$ cat src/rtl/wb_fifo_pkg.sv
// Shared definitions for the wb_fifo Wishbone mailbox: register map,
// status bit positions, control bit positions and the status word builder.
package wb_fifo_pkg;

   localparam logic [3:0] WB_FIFO_ADR_DATA   = 4'd0;
   localparam logic [3:0] WB_FIFO_ADR_STATUS = 4'd1;

   localparam int WB_FIFO_ST_EMPTY   = 16;
   localparam int WB_FIFO_ST_FULL    = 17;
   localparam int WB_FIFO_CTRL_FLUSH = 0;

   // Pack the STATUS register: [15:0] count, [16] empty, [17] full, rest zero.
   function automatic logic [31:0] wb_fifo_status(input logic [15:0] count,
                                                  input logic        empty,
                                                  input logic        full);
      logic [31:0] word;
      word                   = 32'd0;
      word[15:0]             = count;
      word[WB_FIFO_ST_EMPTY] = empty;
      word[WB_FIFO_ST_FULL]  = full;
      return word;
   endfunction

endpackage

$ cat src/rtl/wb_fifo_sync.sv
// Synchronous FIFO: storage, wrapping pointers and occupancy count.
// Flush beats push beats pop; the bus side never asks for push and pop together.
module fifo_sync #(
   parameter int DEPTH = 16,
   parameter int WIDTH = 32
) (
   input  logic                       clk_i,
   input  logic                       rst_i,
   input  logic                       push_i,
   input  logic                       pop_i,
   input  logic                       flush_i,
   input  logic [WIDTH-1:0]           wdata_i,
   output logic [WIDTH-1:0]           rdata_o,
   output logic                       full_o,
   output logic                       empty_o,
   output logic [$clog2(DEPTH):0]     count_o
);

   localparam int            AW       = $clog2(DEPTH);
   localparam logic [AW:0]   FULL_CNT = (AW+1)'(DEPTH);

   logic [WIDTH-1:0] mem_q [DEPTH];
   logic [AW-1:0]    wr_ptr_q, wr_ptr_d;
   logic [AW-1:0]    rd_ptr_q, rd_ptr_d;
   logic [AW:0]      count_q,  count_d;

   // Storage write on push; contents are deliberately not cleared by reset.
   always_ff @(posedge clk_i) begin
      if (push_i && !rst_i) begin
         mem_q[wr_ptr_q] <= wdata_i;
      end
   end

   // Next pointer and count values for flush, push or pop.
   always_comb begin
      wr_ptr_d = wr_ptr_q;
      rd_ptr_d = rd_ptr_q;
      count_d  = count_q;
      if (flush_i) begin
         wr_ptr_d = '0;
         rd_ptr_d = '0;
         count_d  = '0;
      end else if (push_i) begin
         wr_ptr_d = wr_ptr_q + AW'(1);
         count_d  = count_q + (AW+1)'(1);
      end else if (pop_i) begin
         rd_ptr_d = rd_ptr_q + AW'(1);
         count_d  = count_q - (AW+1)'(1);
      end else begin
         count_d  = count_q;
      end
   end

   // Pointer and count registers with synchronous reset.
   always_ff @(posedge clk_i) begin
      if (rst_i) begin
         wr_ptr_q <= '0;
         rd_ptr_q <= '0;
         count_q  <= '0;
      end else begin
         wr_ptr_q <= wr_ptr_d;
         rd_ptr_q <= rd_ptr_d;
         count_q  <= count_d;
      end
   end

   assign rdata_o = mem_q[rd_ptr_q];
   assign full_o  = (count_q == FULL_CNT);
   assign empty_o = (count_q == '0);
   assign count_o = count_q;

endmodule

$ cat src/rtl/wb_fifo.sv
// Wishbone B4 pipelined responder fronting a 32-bit FIFO mailbox.
// Decodes DATA/STATUS, generates stall, and registers ack, read data and irq.
module wb_fifo
   import wb_fifo_pkg::*;
#(
   parameter int DEPTH = 16
) (
   input  logic        wb_clk_i,
   input  logic        wb_rst_i,
   input  logic        wb_cyc_i,
   input  logic        wb_stb_i,
   input  logic        wb_we_i,
   input  logic [3:0]  wb_adr_i,
   input  logic [31:0] wb_dat_i,
   output logic [31:0] wb_dat_o,
   output logic        wb_stall_o,
   output logic        wb_ack_o,
   output logic        int_fifo_rx
);

   localparam int AW = $clog2(DEPTH);

   logic          req_s, adr_data_s, adr_status_s;
   logic          stall_s, accept_s;
   logic          push_s, pop_s, flush_s;
   logic [31:0]   rdata_s;
   logic          full_s, empty_s;
   logic [AW:0]   count_s;
   logic [16:0]   count_w_s;

   logic          ack_q, ack_d;
   logic [31:0]   dat_q, dat_d;
   logic          irq_q, irq_d;

   fifo_sync #(
      .DEPTH (DEPTH),
      .WIDTH (32)
   ) u_fifo (
      .clk_i   (wb_clk_i),
      .rst_i   (wb_rst_i),
      .push_i  (push_s),
      .pop_i   (pop_s),
      .flush_i (flush_s),
      .wdata_i (wb_dat_i),
      .rdata_o (rdata_s),
      .full_o  (full_s),
      .empty_o (empty_s),
      .count_o (count_s)
   );

   // Bus decode: stall only DATA accesses that cannot complete right now.
   always_comb begin
      req_s        = wb_cyc_i & wb_stb_i;
      adr_data_s   = (wb_adr_i == WB_FIFO_ADR_DATA);
      adr_status_s = (wb_adr_i == WB_FIFO_ADR_STATUS);
      stall_s      = req_s & adr_data_s &
                     ((wb_we_i & full_s) | (!wb_we_i & empty_s));
      accept_s     = req_s & !stall_s;
      push_s       = accept_s & wb_we_i & adr_data_s;
      pop_s        = accept_s & !wb_we_i & adr_data_s;
      flush_s      = accept_s & wb_we_i & adr_status_s &
                     wb_dat_i[WB_FIFO_CTRL_FLUSH];
      count_w_s    = 17'(count_s);
   end

   // Next ack, read data (held unless a read is accepted) and irq level.
   always_comb begin
      ack_d = accept_s;
      dat_d = dat_q;
      irq_d = irq_q;
      if (accept_s && !wb_we_i) begin
         case (wb_adr_i)
            WB_FIFO_ADR_DATA:   dat_d = rdata_s;
            WB_FIFO_ADR_STATUS: dat_d = wb_fifo_status(count_w_s[15:0], empty_s, full_s);
            default:            dat_d = 32'd0;
         endcase
      end else begin
         dat_d = dat_q;
      end
      // Track the count the FIFO will hold after this edge.
      if (flush_s) begin
         irq_d = 1'b0;
      end else if (push_s) begin
         irq_d = 1'b1;
      end else if (pop_s) begin
         irq_d = (count_w_s != 17'd1);
      end else begin
         irq_d = (count_w_s != 17'd0);
      end
   end

   // Output registers; reset cancels any pending ack.
   always_ff @(posedge wb_clk_i) begin
      if (wb_rst_i) begin
         ack_q <= 1'b0;
         dat_q <= 32'd0;
         irq_q <= 1'b0;
      end else begin
         ack_q <= ack_d;
         dat_q <= dat_d;
         irq_q <= irq_d;
      end
   end

   assign wb_stall_o  = stall_s;
   assign wb_ack_o    = ack_q;
   assign wb_dat_o    = dat_q;
   assign int_fifo_rx = irq_q;

endmodule

$ cat config.mk
export PLATFORM = ihp-sg13g2
export DESIGN_NAME = wb_fifo
export DESIGN_NICKNAME = d
export VERILOG_FILES = /design/src/rtl/wb_fifo_pkg.sv /design/src/rtl/wb_fifo_sync.sv /design/src/rtl/wb_fifo.sv
export SDC_FILE = /design/constraint.sdc
export NUM_CORES = 1
export LEC_CHECK = 0
export BUFFER_PORTS_ARGS = -buffer_cell sg13g2_buf_4
export CAP_MARGIN = 20
export CORE_UTILIZATION = 45
export DETAILED_ROUTE_END_ITERATION = 16
export GPL_TIMING_DRIVEN = 0
export PLACE_DENSITY = 0.59
export SLEW_MARGIN = 5
export SYNTH_ARGS = -nofsm -noshare
export SYNTH_HDL_FRONTEND = slang
export SYNTH_SLANG_ARGS = --single-unit
$ cat constraint.sdc
create_clock -name wb_clk_i -period 1.7 [get_ports wb_clk_i]
set_clock_uncertainty 0.15 [all_clocks]
set_input_delay 0.17 -clock wb_clk_i [delete_from_list [all_inputs] [get_ports wb_clk_i]]
set_output_delay 0.17 -clock wb_clk_i [all_outputs]
set_load 0.03 [all_outputs]
$ cat ihp-sg13g2_excerpts/config.mk
# From ihp-sg13g2/config.mk (excerpt)
# A value set with ?= is a default, which the design's own settings replace.
export DONT_USE_CELLS += \
sg13g2_lgcp_1 \
sg13g2_sighold \
sg13g2_slgcp_1 \
sg13g2_dfrbp_2
export IO_PLACER_V ?= Metal2
export IO_PLACER_H ?= Metal3
export MIN_ROUTING_LAYER    ?= Metal2
export MAX_ROUTING_LAYER    ?= Metal5
$ cat ihp-sg13g2_excerpts/tech.lef
# From ihp-sg13g2/lef/sg13g2_tech.lef (excerpt)
LAYER Metal2
  TYPE ROUTING ;
  DIRECTION VERTICAL ;
  PITCH 0.48 ;
  WIDTH 0.20 ;
END Metal2
LAYER Metal3
  TYPE ROUTING ;
  DIRECTION HORIZONTAL ;
  PITCH 0.42 ;
  WIDTH 0.20 ;
END Metal3
LAYER Metal4
  TYPE ROUTING ;
  DIRECTION VERTICAL ;
  PITCH 0.48 ;
  WIDTH 0.20 ;
END Metal4
LAYER Metal5
  TYPE ROUTING ;
  DIRECTION HORIZONTAL ;
  PITCH 0.42 ;
  WIDTH 0.20 ;
END Metal5
# From ihp-sg13g2/lef/sg13g2_stdcell.lef (excerpt)
SITE CoreSite
  CLASS CORE ;
  SIZE 0.48 BY 3.78 ;
END CoreSite
$ cat ihp-sg13g2_excerpts/setRC.tcl
# From ihp-sg13g2/setRC.tcl (excerpt)
# kohm/um and pF/um, for estimates until the routed wires are extracted.
set_layer_rc -layer Metal2 -resistance 2.53519E-03 -capacitance 1.69121E-04
set_layer_rc -layer Metal3 -resistance 1.54329E-03 -capacitance 1.82832E-04
set_layer_rc -layer Metal4 -resistance 6.31424E-04 -capacitance 1.66454E-04
set_layer_rc -layer Metal5 -resistance 6.84051E-04 -capacitance 8.57431E-05
set_wire_rc -signal -resistance 2.07259E-03 -capacitance 1.73072E-04
set_wire_rc -clock -resistance 2.48603E-03 -capacitance 1.44812E-04
$ cat ihp-sg13g2_excerpts/cells.lib
/* Excerpt of the cell library that the flow read, with its values unchanged. Cells: for some kinds
   of gate, the type with the most instances after synthesis of the first run. Some cells of the
   worst setup path after layout of the first run are included. Some of that path's arcs have their
   delay table, with only the index points near the path's slews and loads. Of an arc's conditions,
   only those that set its delay on the path are kept. The other tables are samples, cut to their
   first index points. Everything else is left out. */
/* ihp-sg13g2/lib/sg13g2_stdcell_typ_1p20V_25C.lib */
library (sg13g2_stdcell_typ_1p20V_25C) {
  delay_model : table_lookup;
  capacitive_load_unit (1,pf);
  leakage_power_unit : "1pW";
  time_unit : "1ns";
  voltage_unit : "1V";
  nom_temperature : 25;
  nom_voltage : 1.2;
  operating_conditions (sg13g2_stdcell_typ_1p20V_25C) {
    process : 1;
    temperature : 25;
    voltage : 1.2;
  }
  power_lut_template (POWER_7x7ds1) {
    variable_1 : input_transition_time;
    variable_2 : total_output_net_capacitance;
  }
  lu_table_template (TIMING_DELAY_7x7ds1) {
    variable_1 : input_net_transition;
    variable_2 : total_output_net_capacitance;
  }
  power_lut_template (passive_POWER_7x1ds1) {
    variable_1 : input_transition_time;
  }
  cell (sg13g2_a22oi_1) {
    area : 10.8486;
    pin (Y) {
      direction : "output";
      function : "!((A1*A2)+(B1*B2))";
      timing () {
        related_pin : "A1";
        timing_sense : negative_unate;
        timing_type : combinational;
        when : "(A2 * B1)";
        cell_fall (TIMING_DELAY_7x7ds1) {
          index_1 ("0.0186, 0.0966, 0.174");
          index_2 ("0.001, 0.0234");
          values ( \
            "0.0444888, 0.13967", \
            "0.0760862, 0.181709", \
            "0.0964667, 0.219119" \
          );
        }
      }
    }
    pin (A1) {
      direction : "input";
      capacitance : 0.00310361;
    }
    pin (A2) {
      direction : "input";
      capacitance : 0.00309569;
    }
    pin (B1) {
      direction : "input";
      capacitance : 0.00303787;
    }
    pin (B2) {
      direction : "input";
      capacitance : 0.00301539;
    }
  }
  cell (sg13g2_buf_1) {
    area : 7.2576;
    cell_leakage_power : 110.317;
    pin (X) {
      direction : "output";
      function : "A";
    }
    pin (A) {
      direction : "input";
      capacitance : 0.00226339;
    }
  }
  cell (sg13g2_buf_4) {
    area : 14.5152;
    pin (X) {
      direction : "output";
      function : "A";
      timing () {
        related_pin : "A";
        timing_sense : positive_unate;
        timing_type : combinational;
        cell_rise (TIMING_DELAY_7x7ds1) {
          index_1 ("0.0966, 0.174, 0.3294");
          index_2 ("0.001, 0.0936");
          values ( \
            "0.112562, 0.189354", \
            "0.142069, 0.221334", \
            "0.186016, 0.270647" \
          );
        }
      }
    }
    pin (A) {
      direction : "input";
      capacitance : 0.00370215;
    }
  }
  cell (sg13g2_dfrbpq_1) {
    area : 48.9888;
    cell_leakage_power : 510.516;
    pin (Q) {
      direction : "output";
      function : "IQ";
      timing () {
        related_pin : "CLK";
        timing_sense : non_unate;
        timing_type : rising_edge;
        cell_fall (TIMING_DELAY_7x7ds1) {
          index_1 ("0.0186, 0.0966, 0.174");
          index_2 ("0.001, 0.0234, 0.039");
          values ( \
            "0.154285, 0.209118, 0.243731", \
            "0.191894, 0.246853, 0.281603", \
            "0.217177, 0.272107, 0.306819" \
          );
        }
      }
    }
    pin (CLK) {
      direction : "input";
      capacitance : 0.00276968;
      internal_power () {
        rise_power (passive_POWER_7x1ds1) {
          index_1 ("0.0186, 0.0966");
          values ( \
            "0.0110468, 0.0106605" \
          );
        }
      }
    }
    pin (D) {
      direction : "input";
      capacitance : 0.00141962;
    }
    pin (RESET_B) {
      direction : "input";
      capacitance : 0.00508666;
    }
    ff (IQ,IQN) {
      clear : "RESET_B'";
      clocked_on : "CLK";
      next_state : "D";
    }
  }
  cell (sg13g2_mux2_1) {
    area : 18.144;
    cell_leakage_power : 246.339;
    pin (X) {
      direction : "output";
      function : "(!S*A0)+(S*A1)";
      internal_power () {
        related_pin : "S";
        rise_power (POWER_7x7ds1) {
          index_1 ("0.0186, 0.0966");
          index_2 ("0.001, 0.0234, 0.039");
          values ( \
            "0.00907677, 0.00945737, 0.00948487", \
            "0.00898543, 0.00934673, 0.00940513" \
          );
        }
      }
    }
    pin (A0) {
      direction : "input";
      capacitance : 0.00278055;
    }
    pin (A1) {
      direction : "input";
      capacitance : 0.00288461;
    }
    pin (S) {
      direction : "input";
      capacitance : 0.00505031;
    }
  }
  cell (sg13g2_nand2_1) {
    area : 7.2576;
    pin (Y) {
      direction : "output";
      function : "!(A*B)";
      timing () {
        related_pin : "B";
        timing_sense : negative_unate;
        timing_type : combinational;
        cell_rise (TIMING_DELAY_7x7ds1) {
          index_1 ("0.0186, 0.0966, 0.174");
          index_2 ("0.001, 0.0234");
          values ( \
            "0.0264791, 0.090237", \
            "0.0522366, 0.133473", \
            "0.0659379, 0.1681" \
          );
        }
      }
    }
    pin (A) {
      direction : "input";
      capacitance : 0.00288593;
    }
    pin (B) {
      direction : "input";
      capacitance : 0.00297812;
    }
  }
  cell (sg13g2_nor4_2) {
    area : 21.7728;
    pin (Y) {
      direction : "output";
      function : "!(A+B+C+D)";
      timing () {
        related_pin : "B";
        timing_sense : negative_unate;
        timing_type : combinational;
        cell_rise (TIMING_DELAY_7x7ds1) {
          index_1 ("0.0186, 0.0966");
          index_2 ("0.001, 0.0468, 0.078");
          values ( \
            "0.106402, 0.381209, 0.565723", \
            "0.131772, 0.407908, 0.592791" \
          );
        }
      }
    }
    pin (A) {
      direction : "input";
      capacitance : 0.00575888;
    }
    pin (B) {
      direction : "input";
      capacitance : 0.00571716;
    }
    pin (C) {
      direction : "input";
      capacitance : 0.00567206;
    }
    pin (D) {
      direction : "input";
      capacitance : 0.00553397;
    }
  }
  cell (sg13g2_o21ai_1) {
    area : 9.072;
    pin (Y) {
      direction : "output";
      function : "!((A1+A2)*B1)";
      timing () {
        related_pin : "A2";
        timing_sense : negative_unate;
        timing_type : combinational;
        cell_rise (TIMING_DELAY_7x7ds1) {
          index_1 ("0.0186, 0.0966");
          index_2 ("0.0234, 0.039, 0.0648");
          values ( \
            "0.216364, 0.323736, 0.501108", \
            "0.251992, 0.359716, 0.537206" \
          );
        }
      }
    }
    pin (A1) {
      direction : "input";
      capacitance : 0.00337155;
    }
    pin (A2) {
      direction : "input";
      capacitance : 0.0033406;
    }
    pin (B1) {
      direction : "input";
      capacitance : 0.00320963;
    }
  }
}
After elaboration in Yosys (flattened, before gate mapping). Memory sizes are Yosys's and may differ from the RTL's. A register that Yosys moved wholly into a read port is not among the register bits. Index checks and enable logic that the tools add are counted. Widths: inputs -> output; s select.

Register bits: 47. Latch bits: 0. RAM bits: 512. ROM bits: 0. Input port bits: 41. Word-level logic and storage cells: 48. Memories: 1.

Memory list: u_fifo.mem_q (words 16, width 32, read ports 1, clocked after Yosys merged registers in 1, write ports 1, line wb_fifo_sync.sv:22) `logic [WIDTH-1:0] mem_q [DEPTH];`.

Add/subtract/negate cells: 4. $mul: 0. Divide/modulo/power cells: 0. Magnitude comparators: 0. Equal/unequal tests: 3. Shifts and indexed selects: 0. Muxes and demuxes: 9. Bitwise logic cells: 14. Reductions and logical operators: 11.

Operators with widths (number): $pmux 32 s2 (1); $reduce_bool 17->1 (1); $and 1x1->1 (12); $mux 5 (2); $add 4x1->4 const B (2); $mux 4 (2); $add 5x1->5 const B (1); $eq 5x5->1 const B (1); $logic_not 5->1 (1); $ne 5x1->1 const B (1); $sub 5x1->5 const B (1); $eq 4x1->1 const B (1); $logic_not 4->1 (1); $mux 1 (4); $logic_not 1->1 (3); $logic_and 1x1->1 (2); $reduce_and 2->1 (1); $reduce_bool 2->1 (1); $reduce_or 2->1 (1); $not 1->1 (1); $or 1x1->1 (1).

Depth between registers and ports, before layout. Gate-level depths: netlist of the first run.

Depth in word-level cells: 12. Gate-level depth with buffers: 11. Gate-level depth less buffers: 5.

By module. A second synthesis of the first run with hierarchy kept.

Cells, all modules: 1678. Area, all modules: 47074.5 um2.

By module, submodules not included: fifo_sync (instances 1, cells each 1534, area an instance 44336.0 um2); wb_fifo (instances 1, cells each 144, area an instance 2738.5 um2).

Least setup slack after synthesis of the first run. No wires, ideal clock.

Path type: input to register. From: input port wb_adr_i[2]. To: memory u_fifo.mem_q[0][10]. Setup time: 0.118 ns. Arrival: 1.200 ns. Required time: 1.432 ns. Setup slack: 0.232 ns. Stages on the path: 9. Buffers on the path: 4. Cells stage by stage: nor4_2 -> nor2b_2 -> buf_8 -> nand4_1 -> buf_4 -> or3_1 -> buf_8 -> buf_16 -> mux2_1.

Longest elaborated chain between the ends: 10.

Ends and longest elaborated chain: from (decl) (line wb_fifo.sv:13) `input logic [3:0] wb_adr_i,`; $logic_not 4->1 (*) (line wb_fifo.sv:54) `adr_data_s = (wb_adr_i == WB_FIFO_ADR_DATA);`; $and 1x1->1 (2 in a row) (line wb_fifo.sv:56) `stall_s = req_s & adr_data_s &`; $logic_not 1->1 (line wb_fifo.sv:58) `accept_s = req_s & !stall_s;`; $and 1x1->1 (line wb_fifo.sv:58); $and 1x1->1 (line wb_fifo.sv:59) `push_s = accept_s & wb_we_i & adr_data_s;`; $and 1x1->1 (*) (line wb_fifo.sv:59); $logic_and 1x1->1 (*) (line wb_fifo_sync.sv:29) `if (push_i && !rst_i) begin`; $mux 1 (*) (line wb_fifo_sync.sv:29); $mux 1 (not written as such) (*) (line wb_fifo_sync.sv:30) `mem_q[wr_ptr_q] <= wdata_i;`; to (decl) (line wb_fifo_sync.sv:22).

Every way passes the cells marked *; elsewhere a longest branch is shown, timed or not.

Worst setup path after layout of the first run.
From: register u_fifo.count_q[1] (netlist: u_fifo.count_o[1]). To: register dat_q[22] (netlist: wb_dat_o[22]).

Longest elaborated chain between the ends: 7. Elaborated cells on any way between the ends: 9. Classes of those cells: eq/ne: 1; bitwise: 5; reduce/logical: 3.

Ends and longest elaborated chain: from (decl) (line wb_fifo_sync.sv:25) `logic [AW:0] count_q, count_d;`; from (signal assigned) (line wb_fifo_sync.sv:63) `count_q <= count_d;`; $eq 5x5->1 or $logic_not 5->1 (tied branches) (line wb_fifo_sync.sv:68, wb_fifo_sync.sv:69); $and 1x1->1 (line wb_fifo.sv:57) `((wb_we_i & full_s) | (!wb_we_i & empty_s));`; $or 1x1->1 (*) (line wb_fifo.sv:57); $and 1x1->1 (*) (line wb_fifo.sv:56); $logic_not 1->1 (*) (line wb_fifo.sv:58); $and 1x1->1 (*) (line wb_fifo.sv:58); $logic_and 1x1->1 (*) (line wb_fifo.sv:71) `if (accept_s && !wb_we_i) begin`; to (signal assigned) (line wb_fifo.sv:100) `dat_q <= dat_d;`; to (decl) (line wb_fifo.sv:32) `logic [31:0] dat_q, dat_d;`.

Marks and branches as above. A chain may end at the register's enable or synchronous reset.

Use of the excerpt's cells after synthesis of the first run.
Cells by type: mux2_1 (number 580, area of all instances 10523.5 um2); dfrbpq_1 (number 563, area of all instances 27580.7 um2); buf_1 (number 92, area of all instances 667.7 um2); nand2_1 (number 67, area of all instances 486.3 um2); buf_4 (number 47, area of all instances 682.2 um2); a22oi_1 (number 33, area of all instances 358.0 um2); o21ai_1 (number 13, area of all instances 117.9 um2); nor4_2 (number 5, area of all instances 108.9 um2); types not in the excerpt (27) (number 331, area of all instances 7001.8 um2); all cells (number 1731, area of all instances 47527.0 um2).

Cell delays on the worst setup path of the routed design of the first run. With extracted wires. A load is pins plus wire; the timer also models wire resistance, so a delay can differ from the table's value at that load.

Path type: register to register. Launch clock arrival: 0.3349 ns.

Arc by arc: dfrbpq_1 (arc CLK->Q, transitions rise->fall, wire delay to the input 0.0000 ns, slew at the input 0.0238 ns, load capacitance 0.0093 pF, arc delay 0.1770 ns, output arrival 0.5119 ns); buf_8 (arc A->X, transitions fall->fall, wire delay to the input 0.0001 ns, slew at the input 0.0372 ns, load capacitance 0.0197 pF, arc delay 0.0784 ns, output arrival 0.5904 ns); nor4_2 (arc B->Y, transitions fall->rise, wire delay to the input 0.0004 ns, slew at the input 0.0233 ns, load capacitance 0.0043 pF, arc delay 0.1276 ns, output arrival 0.7184 ns); buf_4 (arc A->X, transitions rise->rise, wire delay to the input 0.0000 ns, slew at the input 0.0982 ns, load capacitance 0.0245 pF, arc delay 0.1326 ns, output arrival 0.8510 ns); nand3_1 (arc B->Y, transitions rise->fall, wire delay to the input 0.0003 ns, slew at the input 0.0428 ns, load capacitance 0.0048 pF, arc delay 0.0847 ns, output arrival 0.9360 ns); o21ai_1 (arc A2->Y, transitions fall->rise, wire delay to the input 0.0000 ns, slew at the input 0.0703 ns, load capacitance 0.0271 pF, arc delay 0.2648 ns, output arrival 1.2008 ns); buf_4 (arc A->X, transitions rise->rise, wire delay to the input 0.0010 ns, slew at the input 0.2912 ns, load capacitance 0.0671 pF, arc delay 0.2340 ns, output arrival 1.4359 ns); buf_16 (arc A->X, transitions rise->rise, wire delay to the input 0.0016 ns, slew at the input 0.0889 ns, load capacitance 0.0517 pF, arc delay 0.1000 ns, output arrival 1.5374 ns); buf_16 (arc A->X, transitions rise->rise, wire delay to the input 0.0004 ns, slew at the input 0.0292 ns, load capacitance 0.0762 pF, arc delay 0.0742 ns, output arrival 1.6120 ns); a22oi_1 (arc A1->Y, transitions rise->fall, wire delay to the input 0.0062 ns, slew at the input 0.0337 ns, load capacitance 0.0064 pF, arc delay 0.0738 ns, output arrival 1.6920 ns); nand2_1 (arc B->Y, transitions fall->rise, wire delay to the input 0.0001 ns, slew at the input 0.0641 ns, load capacitance 0.0047 pF, arc delay 0.0537 ns, output arrival 1.7457 ns).

Arrival: 1.7458 ns. Required time: 1.7702 ns. Setup slack: 0.0244 ns.

==> results of run 1 <==
[metrics by stage]
stage | hold slack (ns) | total power [µW] | utilization | cells
after CTS | 0.0109 | 31200 | 0.575 | 2611
after global placement | 0.155 | 18600 | 0.501 | 2335
after detailed placement | 0.159 | 18600 | 0.510 | 2463
final | 0.0573 | 31100 | 0.580 | 2614
after floorplan | 0.144 | 18500 | - | 2293
after global routing | 0.0199 | 31800 | 0.580 | 2614
[layout make-up]
type | count | share of cell area
timing repair buffer | 229 | 0.0609
buffer | 198 | 0.0485
clock buffer | 98 | 0.0735
sequential | 563 | 0.456
tie | 563 | 0.0675
multi-input combinational | 957 | 0.293
inverter | 6 | 0.000570
[worst max path at each step]
stage                                  from             endpoint  slack [ns]  depth (start not counted)
after global placement          wb_adr_i[2]         wb_dat_o[12]       -0.31                         10
after global routing      u_fifo.count_o[1]         wb_dat_o[13]       -0.07                         10
after floorplan                 wb_adr_i[2]  u_fifo.mem_q[0][10]        0.23                          9
final                     u_fifo.count_o[1]         wb_dat_o[22]        0.02                         10
after detailed placement  u_fifo.count_o[0]         wb_dat_o[19]       -0.90                         14
after CTS                 u_fifo.count_o[4]         wb_dat_o[15]       -0.03                         12
[state kept, by name, indices dropped and copies added, names as in the netlist, named ones only]
| name | count |
|---|---|
| u_fifo.count_o | 5 |
| u_fifo.rd_ptr_q | 4 |
| wb_ack_o | 1 |
| int_fifo_rx | 1 |
| u_fifo.mem_q | 512 |
| wb_dat_o | 32 |
| u_fifo.wr_ptr_q | 4 |
[what timing repair did]
item | CTS | global route
pin swaps | 12 | 26
hold endpoints to repair | 184 | 0
gates resized for setup | 315 | 65
hold buffers | 34 | 0
endpoints found under the setup margin | 504 | 384
setup buffers | 19 | 8
[power by group]
part / switching, µW / internal [µW] / total (µW)
clock network: 4170 / 8360 / 12500
registers: 14.3 / 18000 / 18000
logic: 384 / 211 / 595
total: 4560 / 26600 / 31100
[per-layer routing]
| layer | routed length (µm) | global-route usage | up-vias | part of all wire |
|---|---|---|---|---|
| Metal1 | - | - | 8085 | - |
| Metal2 | 52500 | 0.237 | 7465 | 0.51 |
| Metal3 | 50100 | 0.186 | 146 | 0.48 |
| Metal4 | 1080 | 0 | 5 | 0.010 |
| Metal5 | 51 | 0 | - | 0.00049 |
[synthesized netlist by cell type, drive strengths merged (3+ instances only)]
cell    number
a21o         3
a21oi       13
a22oi       33
and2         5
and3         7
buf        204
dfrbpq     563
inv          6
mux2       580
mux4       119
nand2       69
nand2b       4
nand3        7
nand3b       5
nand4        6
nor2        33
nor2b        7
nor3        19
nor4        14
o21ai       13
or3          5
xnor2        6
xor2         7
[worst register-to-register path, delay by kind of cell, from the launching register on]
| kind | cells | stage delay [ns] |
|---|---|---|
| and+or+nand+nor | 3 | 0.26 |
| buffers and inverters | 5 | 0.62 |
| AOI/OAI and AO/OA | 2 | 0.34 |
| DFF | 1 | 0.18 |
[kinds of logic (layout without fill, tap and decap cells)]
kind of cell	after synthesis	count (layout)
AND/OR/NAND/NOR	182	182
XOR/XNOR	13	13
AO/OA/AOI/OAI	63	63
multiplexers	699	699
buffers and inverters	210	531
other	1	563
flip-flops	563	563
==> results_dict.tcl, run 1 <==
set metrics [dict create \
    multi_input_area_um2 17700 \
    dr.pass1.iters 5 \
    die_h_um 360 \
    hold_depth 2 \
    design_area_um2 60500 \
    final_cell_mix "mux2_1 (580), tiehi (563), dfrbpq_1 (558)" \
    yosysWarnings 1 \
    path_clk_slew_ns 0.02 \
    seq_area_um2 27600 \
    coreArea_um2 104000 \
    antenna_found_initial 0 \
    synth_comb_area_leader "multiplexers" \
    yosys-mux-area-fraction 0.317 \
    avgViaCountPerCell 6.01 \
    gp_congestion 0.460 \
    grt_max_degree 17 \
    fmax_mhz 597 \
    slowest_delay_ns 0.26 \
    synth_top_area_frac 0.580 \
    cp.required_ns 1.77 \
    post_drt_wl_per_cell_um 39.7 \
    setup_viol 0 \
    track_usage 0.105 \
    synth-seq-cells 563 \
    synth_cells 1731 \
    slew_headroom 0.876 \
    grt_pass1_vias 17400 \
    die_area_um2 130000 \
    post_dp_cell_area_um2 53100 \
    fin_crit_ns 1.68 \
    place_ws_ns -0.904 \
    worstMarginPinSlew_ns 0.311 \
    arrival_ns 1.75 \
    crit_chain "buf_8, nor4_2, buf_4, nand3_1, o21ai_1, buf_4, buf_16, buf_16, a22oi_1, nand2_1" \
    cts_made_buffers 88 \
    path_max_fanout 8 \
    cts.htree.levels 4 \
    io_buffers 42 \
    path_class "reg -> reg" \
    regToRegStartpoint "u_fifo.count_o[1]" \
    start_kind "flop" \
    cts.path.max_buffers 3 \
    fp.dieW_um 360 \
    synthSimpleGateAreaFrac 0.0352 \
    reg2reg_slack_ns 0.02 \
    hold_class "in -> reg" \
    avgSynthCellArea_um2 27.5 \
    hold_viol 0 \
    irDropWorstVdd_mv 25.4 \
    setup-tns-final_ns 0 \
    slew_violations 0 \
    synth_flop_cell "dfrbpq_1" \
    drive_above_1_share 0.156 \
    drcViolationCount 0 \
    cp-end-kind "flop" \
    drt_iter0_markers 697 \
    layout_commonest_cell "mux2_1" \
    boundaryPins 76 \
    synthTopCellsByArea "dfrbpq_1 (58%), mux2_1 (22%), mux4_1 (9.5%)" \
    synth_seq_area_share 0.580 \
    cap_violations 0 \
    n_fill_cell 4949 \
    areaGrowthSynthToFinish_pct 27.3 \
    min_period_over_period 0.986 \
    tap_cells 0 \
    power.leakage_uw 3.24 \
    start_util 0.456 \
    ant_nets 0 \
    grt_pass1_wl_um 149000 \
    synth_compound_area_frac 0.0136 \
    r2r_cells 10 \
    grt_overflow 0 \
    rows 85 \
    n_antenna_cell 0 \
    clock_latency_ns 0.34 \
    drt-total-wl_um 104000 \
    yosysTopAreaCell "dfrbpq_1" \
    num_vias 15700 \
    tritoncts "built" \
    clock_sinks 563 \
    rsz0062_at_grt "yes" \
    cp_slowest_cell "o21ai_1" \
    nets 2647 \
    status "complete, but fails checks" \
    netlist_area_um2 47500 \
    synth_cell_types 35 \
    min_to "u_fifo.mem_q[0][9]" \
    p_per_area_nw_per_um2 515 \
    setup_ws_ns 0.0244 \
    dp_hpwl_um 78100 \
    critPathTopFamily "buffers and inverters" \
    ctsRootBufferMaster "buf_16" \
    drv_fanout 1 \
    r2r_end "wb_dat_o[22]" \
    crit_buf_inv 5 \
    violations "max-fanout violations" \
    worstHoldStart "wb_dat_i[9]" \
    synth-xor-area-share 0.00397 \
]
Power figures use the tool's default switching activity.
==> run 2, diff against run 1 <==
--- a/config.mk
+++ b/config.mk
@@ -14,4 +14,5 @@
 export SLEW_MARGIN = 5
 export SYNTH_ARGS = -nofsm -noshare
 export SYNTH_HDL_FRONTEND = slang
+export SYNTH_HIERARCHICAL = 1
 export SYNTH_SLANG_ARGS = --single-unit
==> constraint.sdc (replaced) <==
create_clock -name wb_clk_i -period 1.6 [get_ports wb_clk_i]
set_clock_uncertainty 0.15 [all_clocks]
set_input_delay 0.16 -clock wb_clk_i [delete_from_list [all_inputs] [get_ports wb_clk_i]]
set_output_delay 0.16 -clock wb_clk_i [all_outputs]
set_load 0.03 [all_outputs]
==> run 2 against run 1 <==
The run ends with max-fanout violations, negative setup slack unresolved. Synthesized cell count fell by 3.1%. Final area rose by 0.13%. Setup slack got worse by 0.23 ns. Clock-buffer cell count stayed put. Wire length increased by 1.3%. Critical path depth is 3 higher.
==> results_dict.tcl, run 2 <==
set metrics [dict create \
    worstMarginPinSlew_ns 0.537 \
    grt_max_degree 17 \
    grt_pass1_vias 17200 \
    synth_compound_area_frac 0.0254 \
    dp_hpwl_um 79300 \
    layoutNonFillerInstCount 2583 \
    num_vias 15500 \
    drcViolationCount 0 \
    cap_violations 0 \
    fp.dieW_um 358 \
    drt_iter0_markers 583 \
    synth_top_area_frac 0.586 \
    dr.pass1.iters 5 \
    wl_metal4_um 928 \
    avgSynthCellArea_um2 28.1 \
    synth-seq-cells 563 \
    rows 85 \
    gp_congestion 0.476 \
    cts.path.max_buffers 3 \
    tritoncts "built" \
    synthTopCellsByArea "dfrbpq_1 (59%), mux2_1 (20%), mux4_1 (10%)" \
    path_clk_slew_ns 0.02 \
    cp-end-kind "flop" \
    drive_above_1_share 0.153 \
    largest-register "u_fifo/mem_q" \
    slew_violations 0 \
    power.leakage_uw 3.22 \
    synth_common_cells "dfrbpq_1 (563), mux2_1 (512), mux4_1 (128), a22oi_1 (98), buf_1 (86)" \
    place_inst 2413 \
    irDropWorstVdd_mv 7.22 \
    final_cell_mix "tiehi (563), dfrbpq_1 (558), mux2_1 (512)" \
    clockPowerShare 0.401 \
    synth.most_common_cell "dfrbpq_1" \
    hold_class "in -> reg" \
    netlist_area_um2 47100 \
    drv_fanout 1 \
    yosys-mux-area-fraction 0.301 \
    synth_seq_area_share 0.586 \
    cts_made_buffers 88 \
    ctsRootBufferMaster "buf_16" \
    layout_commonest_cell "tiehi" \
    fmax_mhz 555 \
    start_util 0.454 \
    grt_pass1_wl_um 149000 \
    path_class "reg -> reg" \
    post_drt_wl_per_cell_um 40.7 \
    antenna_found_initial 0 \
    synthSimpleGateAreaFrac 0.0259 \
    synth_cell_types 38 \
    drt-total-wl_um 105000 \
    status "complete, but fails checks" \
    clock_latency_ns 0.35 \
    yosysTopAreaCell "dfrbpq_1" \
    p_per_area_nw_per_um2 547 \
    setup_viol 411 \
    cts.htree.levels 4 \
    p_int_uw 28300 \
    netSwitchingPower_uw 4860 \
    areaGrowthSynthToFinish_pct 28.7 \
    tap_cells 0 \
    synth_cells 1678 \
    clock_sinks 563 \
    synth_comb_area_leader "multiplexers" \
    largest_reg_flops 512 \
    avgViaCountPerCell 5.98 \
    n_antenna_cell 0 \
    coreArea_um2 104000 \
    setup_ws_ns -0.202 \
    arrival_ns 1.88 \
    rsz0062_at_grt "yes" \
    ant_nets 0 \
    violations "max-fanout violations, negative setup slack" \
    sw_frac_of_total 0.147 \
    cp.required_ns 1.68 \
    die_h_um 358 \
    boundaryPins 76 \
    fin_crit_ns 1.80 \
    wl_metal2_um 52900 \
    hold_viol 0 \
    start_kind "flop" \
    nets 2616 \
    slew_headroom 0.786 \
    seqPwrFrac 0.579 \
    io_buffers 44 \
    synth-xor-area-share 0.00401 \
    grt_overflow 0 \
    worst_hold_slack_ns 0.0750 \
    comb_power_share 0.020 \
    synth_flop_cell "dfrbpq_1" \
    min_period_over_period 1.13 \
    path_max_fanout 5 \
    track_usage 0.107 \
    yosysWarnings 4 \
    die_area_um2 128000 \
    metal3_length_um 51300 \
    highest_layer "Metal4" \
]
-- run 2: worst max-delay path: stages (launching register included) --
cell and delay, ns:
dfrbpq_2 0.18, nor4_2 0.22, buf_1 0.12, nor2b_2 0.15, or2_2 0.12, nor3_2 0.04, buf_8 0.09, buf_16 0.08
nor2b_2 0.08, buf_8 0.08, buf_8 0.07, a22oi_1 0.12, xor2_1 0.13, nor2_1 0.04
-- run 2: worst paths after layout --
check | startpoint | endpoint | slack [ns] | cells past startpoint
worst min register to register | wb_dat_o[3] | wb_dat_o[3] | 0.15 | 2
worst min-delay path | wb_adr_i[3] | int_fifo_rx | 0.08 | 5
worst max register to register | u_fifo/count_o[3] | u_fifo/count_o[4] | -0.20 | 13
worst max-delay path | u_fifo/count_o[3] | u_fifo/count_o[4] | -0.20 | 13
-- run 2: cells by family (layout without fill, tap and decap cells) --
kind of cell | after synthesis | after routing
muxes | 640 | 640
DFF | 563 | 563
xor gates and xnor gates | 13 | 13
AOI/OAI and AO/OA | 111 | 111
buffers and inverters | 208 | 552
and+or+nand+nor | 141 | 141
other | 2 | 563
-- run 2: area by class of cell --
class | instances | area, µm²
fillers | 4936 | 43200
flip-flops and latches | 563 | 27600
multi-input cells | 905 | 16900
clock buffers | 98 | 4450
repair buffers | 249 | 4340
tie cells | 563 | 4090
plain buffers | 194 | 3170
inverters | 11 | 61.7
-- run 2: layer usage --
| metal | track usage | vias to the layer above |
|---|---|---|
| Metal1 | - | 8025 |
| Metal2 | 0.244 | 7291 |
| Metal3 | 0.188 | 138 |
| Metal4 | 0.0000329 | 0 |
| Metal5 | 0 | - |
-- run 2: repair_timing --
action	4_1_cts	5_1_grt
setup buffers	44	15
hold endpoints to repair	188	3
setup endpoints to repair	552	535
pin swaps	19	13
hold buffers	34	1
gates resized for setup	302	46
-- run 2: through the flow --
step / worst slack [ns] / total power (µW) / utilization / instance area (µm²) / setup TNS [ns]
floorplan: -0.0907 / 19700 / - / 51200 / -0.445
global placement: -0.669 / 19900 / 0.499 / 51800 / -148.50
detailed placement: -1.17 / 19900 / 0.509 / 52800 / -319.13
CTS: -0.155 / 33200 / 0.578 / 60000 / -24.66
global route: -0.292 / 33800 / 0.584 / 60600 / -89.56
finish: -0.202 / 33100 / 0.584 / 60600 / -32.10
-- run 2: power groups by stage --
stage                     registers, µW  logic, µW  clock network [µW]
after floorplan                   19300        382                   0
after global placement            19300        534                   0
after detailed placement          19300        573                   0
after CTS                         19200        640               13300
after global routing              19200        746               13900
final                             19200        665               13300
==> run 3, diff against run 2 <==
--- a/config.mk
+++ b/config.mk
@@ -7,6 +7,7 @@
 export LEC_CHECK = 0
 export BUFFER_PORTS_ARGS = -buffer_cell sg13g2_buf_4
 export CAP_MARGIN = 20
+export CORE_MARGIN = 25
 export CORE_UTILIZATION = 45
 export DETAILED_ROUTE_END_ITERATION = 16
 export GPL_TIMING_DRIVEN = 0
==> run 3 against run 2 <==
The flow still finishes with violations (max-fanout violations, negative setup slack). Sequential share of layout area is 0.10 points higher. Final cell count is 0.19% lower. Critical path depth is 1 lower. Final area is 0.21% lower. Fmax is 4.1% higher. Die area is 8.5% higher. Register-to-register slack better by 0.11 ns. Power hardly changed. Largest power group unchanged.
==> results_dict.tcl, run 3 (same netlist as run 2, synthesis figures left out) <==
set metrics [dict create \
    hold_viol 0 \
    tap_cells 0 \
    power.leakage_uw 3.22 \
    grt_pass1_vias 17100 \
    antenna_found_initial 0 \
    post_drt_wl_per_cell_um 41.7 \
    dr.pass1.iters 5 \
    path_max_fanout 8 \
    num_vias 15600 \
    final_cell_mix "tiehi (563), dfrbpq_1 (556), mux2_1 (512)" \
    cp-end-kind "flop" \
    layout_commonest_cell "tiehi" \
    total_power_uw 33100 \
    rsz0062_at_grt "yes" \
    crit_buf_inv 8 \
    critPathTopFamily "buffers and inverters" \
    path_clk_slew_ns 0.03 \
    worstMarginPinSlew_ns 0.538 \
    largest_reg_flops 512 \
    cap_violations 0 \
    p_per_area_nw_per_um2 548 \
    slew_violations 0 \
    cp_common_cell "buf_8" \
    ant_nets 0 \
    r2r_cells 11 \
    drt_iter0_markers 755 \
    largest-register "u_fifo/mem_q" \
    hold_class "in -> reg" \
    n_antenna_cell 0 \
    reg2reg_slack_ns -0.09 \
    violations "max-fanout violations, negative setup slack" \
    avgViaCountPerCell 6.07 \
    regToRegStartpoint "u_fifo/count_o[3]" \
    io_buffers 44 \
    min_period_over_period 1.08 \
    fmax_mhz 578 \
    tritoncts "built" \
    ctsRootBufferMaster "buf_16" \
    irDropWorstVdd_mv 10.4 \
    nets 2611 \
    crit_chain "buf_4, dlygate4sd3_1, inv_1, nor3_2, buf_8, inv_2, nor4_2, nand2_1, buf_8, buf_8, buf_2, mux2_1" \
    die_h_um 373 \
    start_kind "input pin" \
    path_class "in -> reg" \
    n_fill_cell 4920 \
    min_to "u_fifo/mem_q[2][0]" \
    drt-total-wl_um 108000 \
    rows 85 \
    coreArea_um2 104000 \
    clock_latency_ns 0.34 \
    dp_hpwl_um 80100 \
    drcViolationCount 0 \
    fp.dieW_um 373 \
    setup_ws_ns -0.131 \
    drive_above_1_share 0.154 \
    cts.htree.levels 4 \
    start_util 0.454 \
    cts_made_buffers 88 \
    setup_viol 348 \
    cts.path.max_buffers 3 \
    slew_headroom 0.785 \
    r2r_end "u_fifo/mem_q[0][13]" \
    grt_overflow 0 \
    clock_sinks 563 \
    track_usage 0.101 \
    areaGrowthSynthToFinish_pct 28.4 \
    slowest_delay_ns 0.39 \
    gp_congestion 0.494 \
    drv_fanout 1 \
    hold_depth 3 \
    status "complete, but fails checks" \
    arrival_ns 1.80 \
    cp.required_ns 1.67 \
    crit_start "wb_we_i" \
    die_area_um2 139000 \
    worstHoldStart "wb_dat_i[0]" \
    grt_pass1_wl_um 152000 \
    fin_crit_ns 1.73 \
    cp_slowest_cell "dlygate4sd3_1" \
    worst_hold_slack_ns 0.0588 \
    grt_max_degree 17 \
    boundaryPins 76 \
]
run 3: cell types whose count changed in the layout (fill, tap and decap cells not counted), moves of 2 or more:
cell	previous run	this run
buf_4	76	81
buf_8	101	104
nand2_1	28	33
nand2_2	12	7
buf_2	35	33
buf_1	151	145
buf_16	143	139
nor2_2	7	9
dfrbpq_1	558	556
nor2_1	46	44
dfrbpq_2	5	7
run 3: tightest hold or removal path, delay by kind of cell:
family | cells | cell delay, ns
muxes | 1 | 0.14
buffers and inverters | 2 | 0.21
run 3: cell type report:
cell class                      instances  area (µm²)  share of cell area
Buffer                                189        3040              0.0503
Clock buffer                           98        4450              0.0735
Inverter                               11        61.7             0.00102
Multi-Input combinational cell        905       16900               0.279
Sequential cell                       563       27600               0.457
Tie cell                              563        4090              0.0676
Timing Repair Buffer                  249        4350              0.0720
run 3: per-stage QoR:
step           setup TNS, ns  cells  setup WS, ns  area (µm²)   util
6_report              -19.11   2578        -0.131       60400  0.583
5_1_grt               -37.51   2578        -0.197       60400  0.583
4_1_cts               -20.44   2559        -0.120       59700  0.576
3_5_place_dp         -309.64   2412         -1.17       52800  0.509
3_3_place_gp         -156.86   2283        -0.797       51800  0.500
2_1_floorplan         -0.445   2239       -0.0907       51200      -
run 3: routing by layer:
metal	track usage	up-vias	routed length, µm
Metal1	-	7994	-
Metal2	0.236	7425	55200
Metal3	0.174	218	50800
Metal4	0.000883	0	1650
Metal5	0	-	0
run 3: worst max-delay path by stage:
stage,slack (ns),to,depth (start not counted)
2_1_floorplan,-0.09,flop,11
3_3_place_gp,-0.80,flop,11
3_5_place_dp,-1.17,flop,12
4_1_cts,-0.12,u_fifo/mem_q[9][1],13
5_1_grt,-0.20,u_fifo/mem_q[9][1],13
6_report,-0.13,u_fifo/mem_q[0][13],12
run 3: where the power goes:
part	switching [µW]	internal, µW
combinational	431	221
clock	4420	8890
sequential	21.0	19200
total	4870	28300
run 3: timing repair:
item	in CTS	in global routing
resized for setup	289	52
cloned	0	0
hold endpoints to repair	187	0
setup buffers	19	25
pin swaps	16	11
endpoints found under the setup margin	542	472
hold buffers	34	0
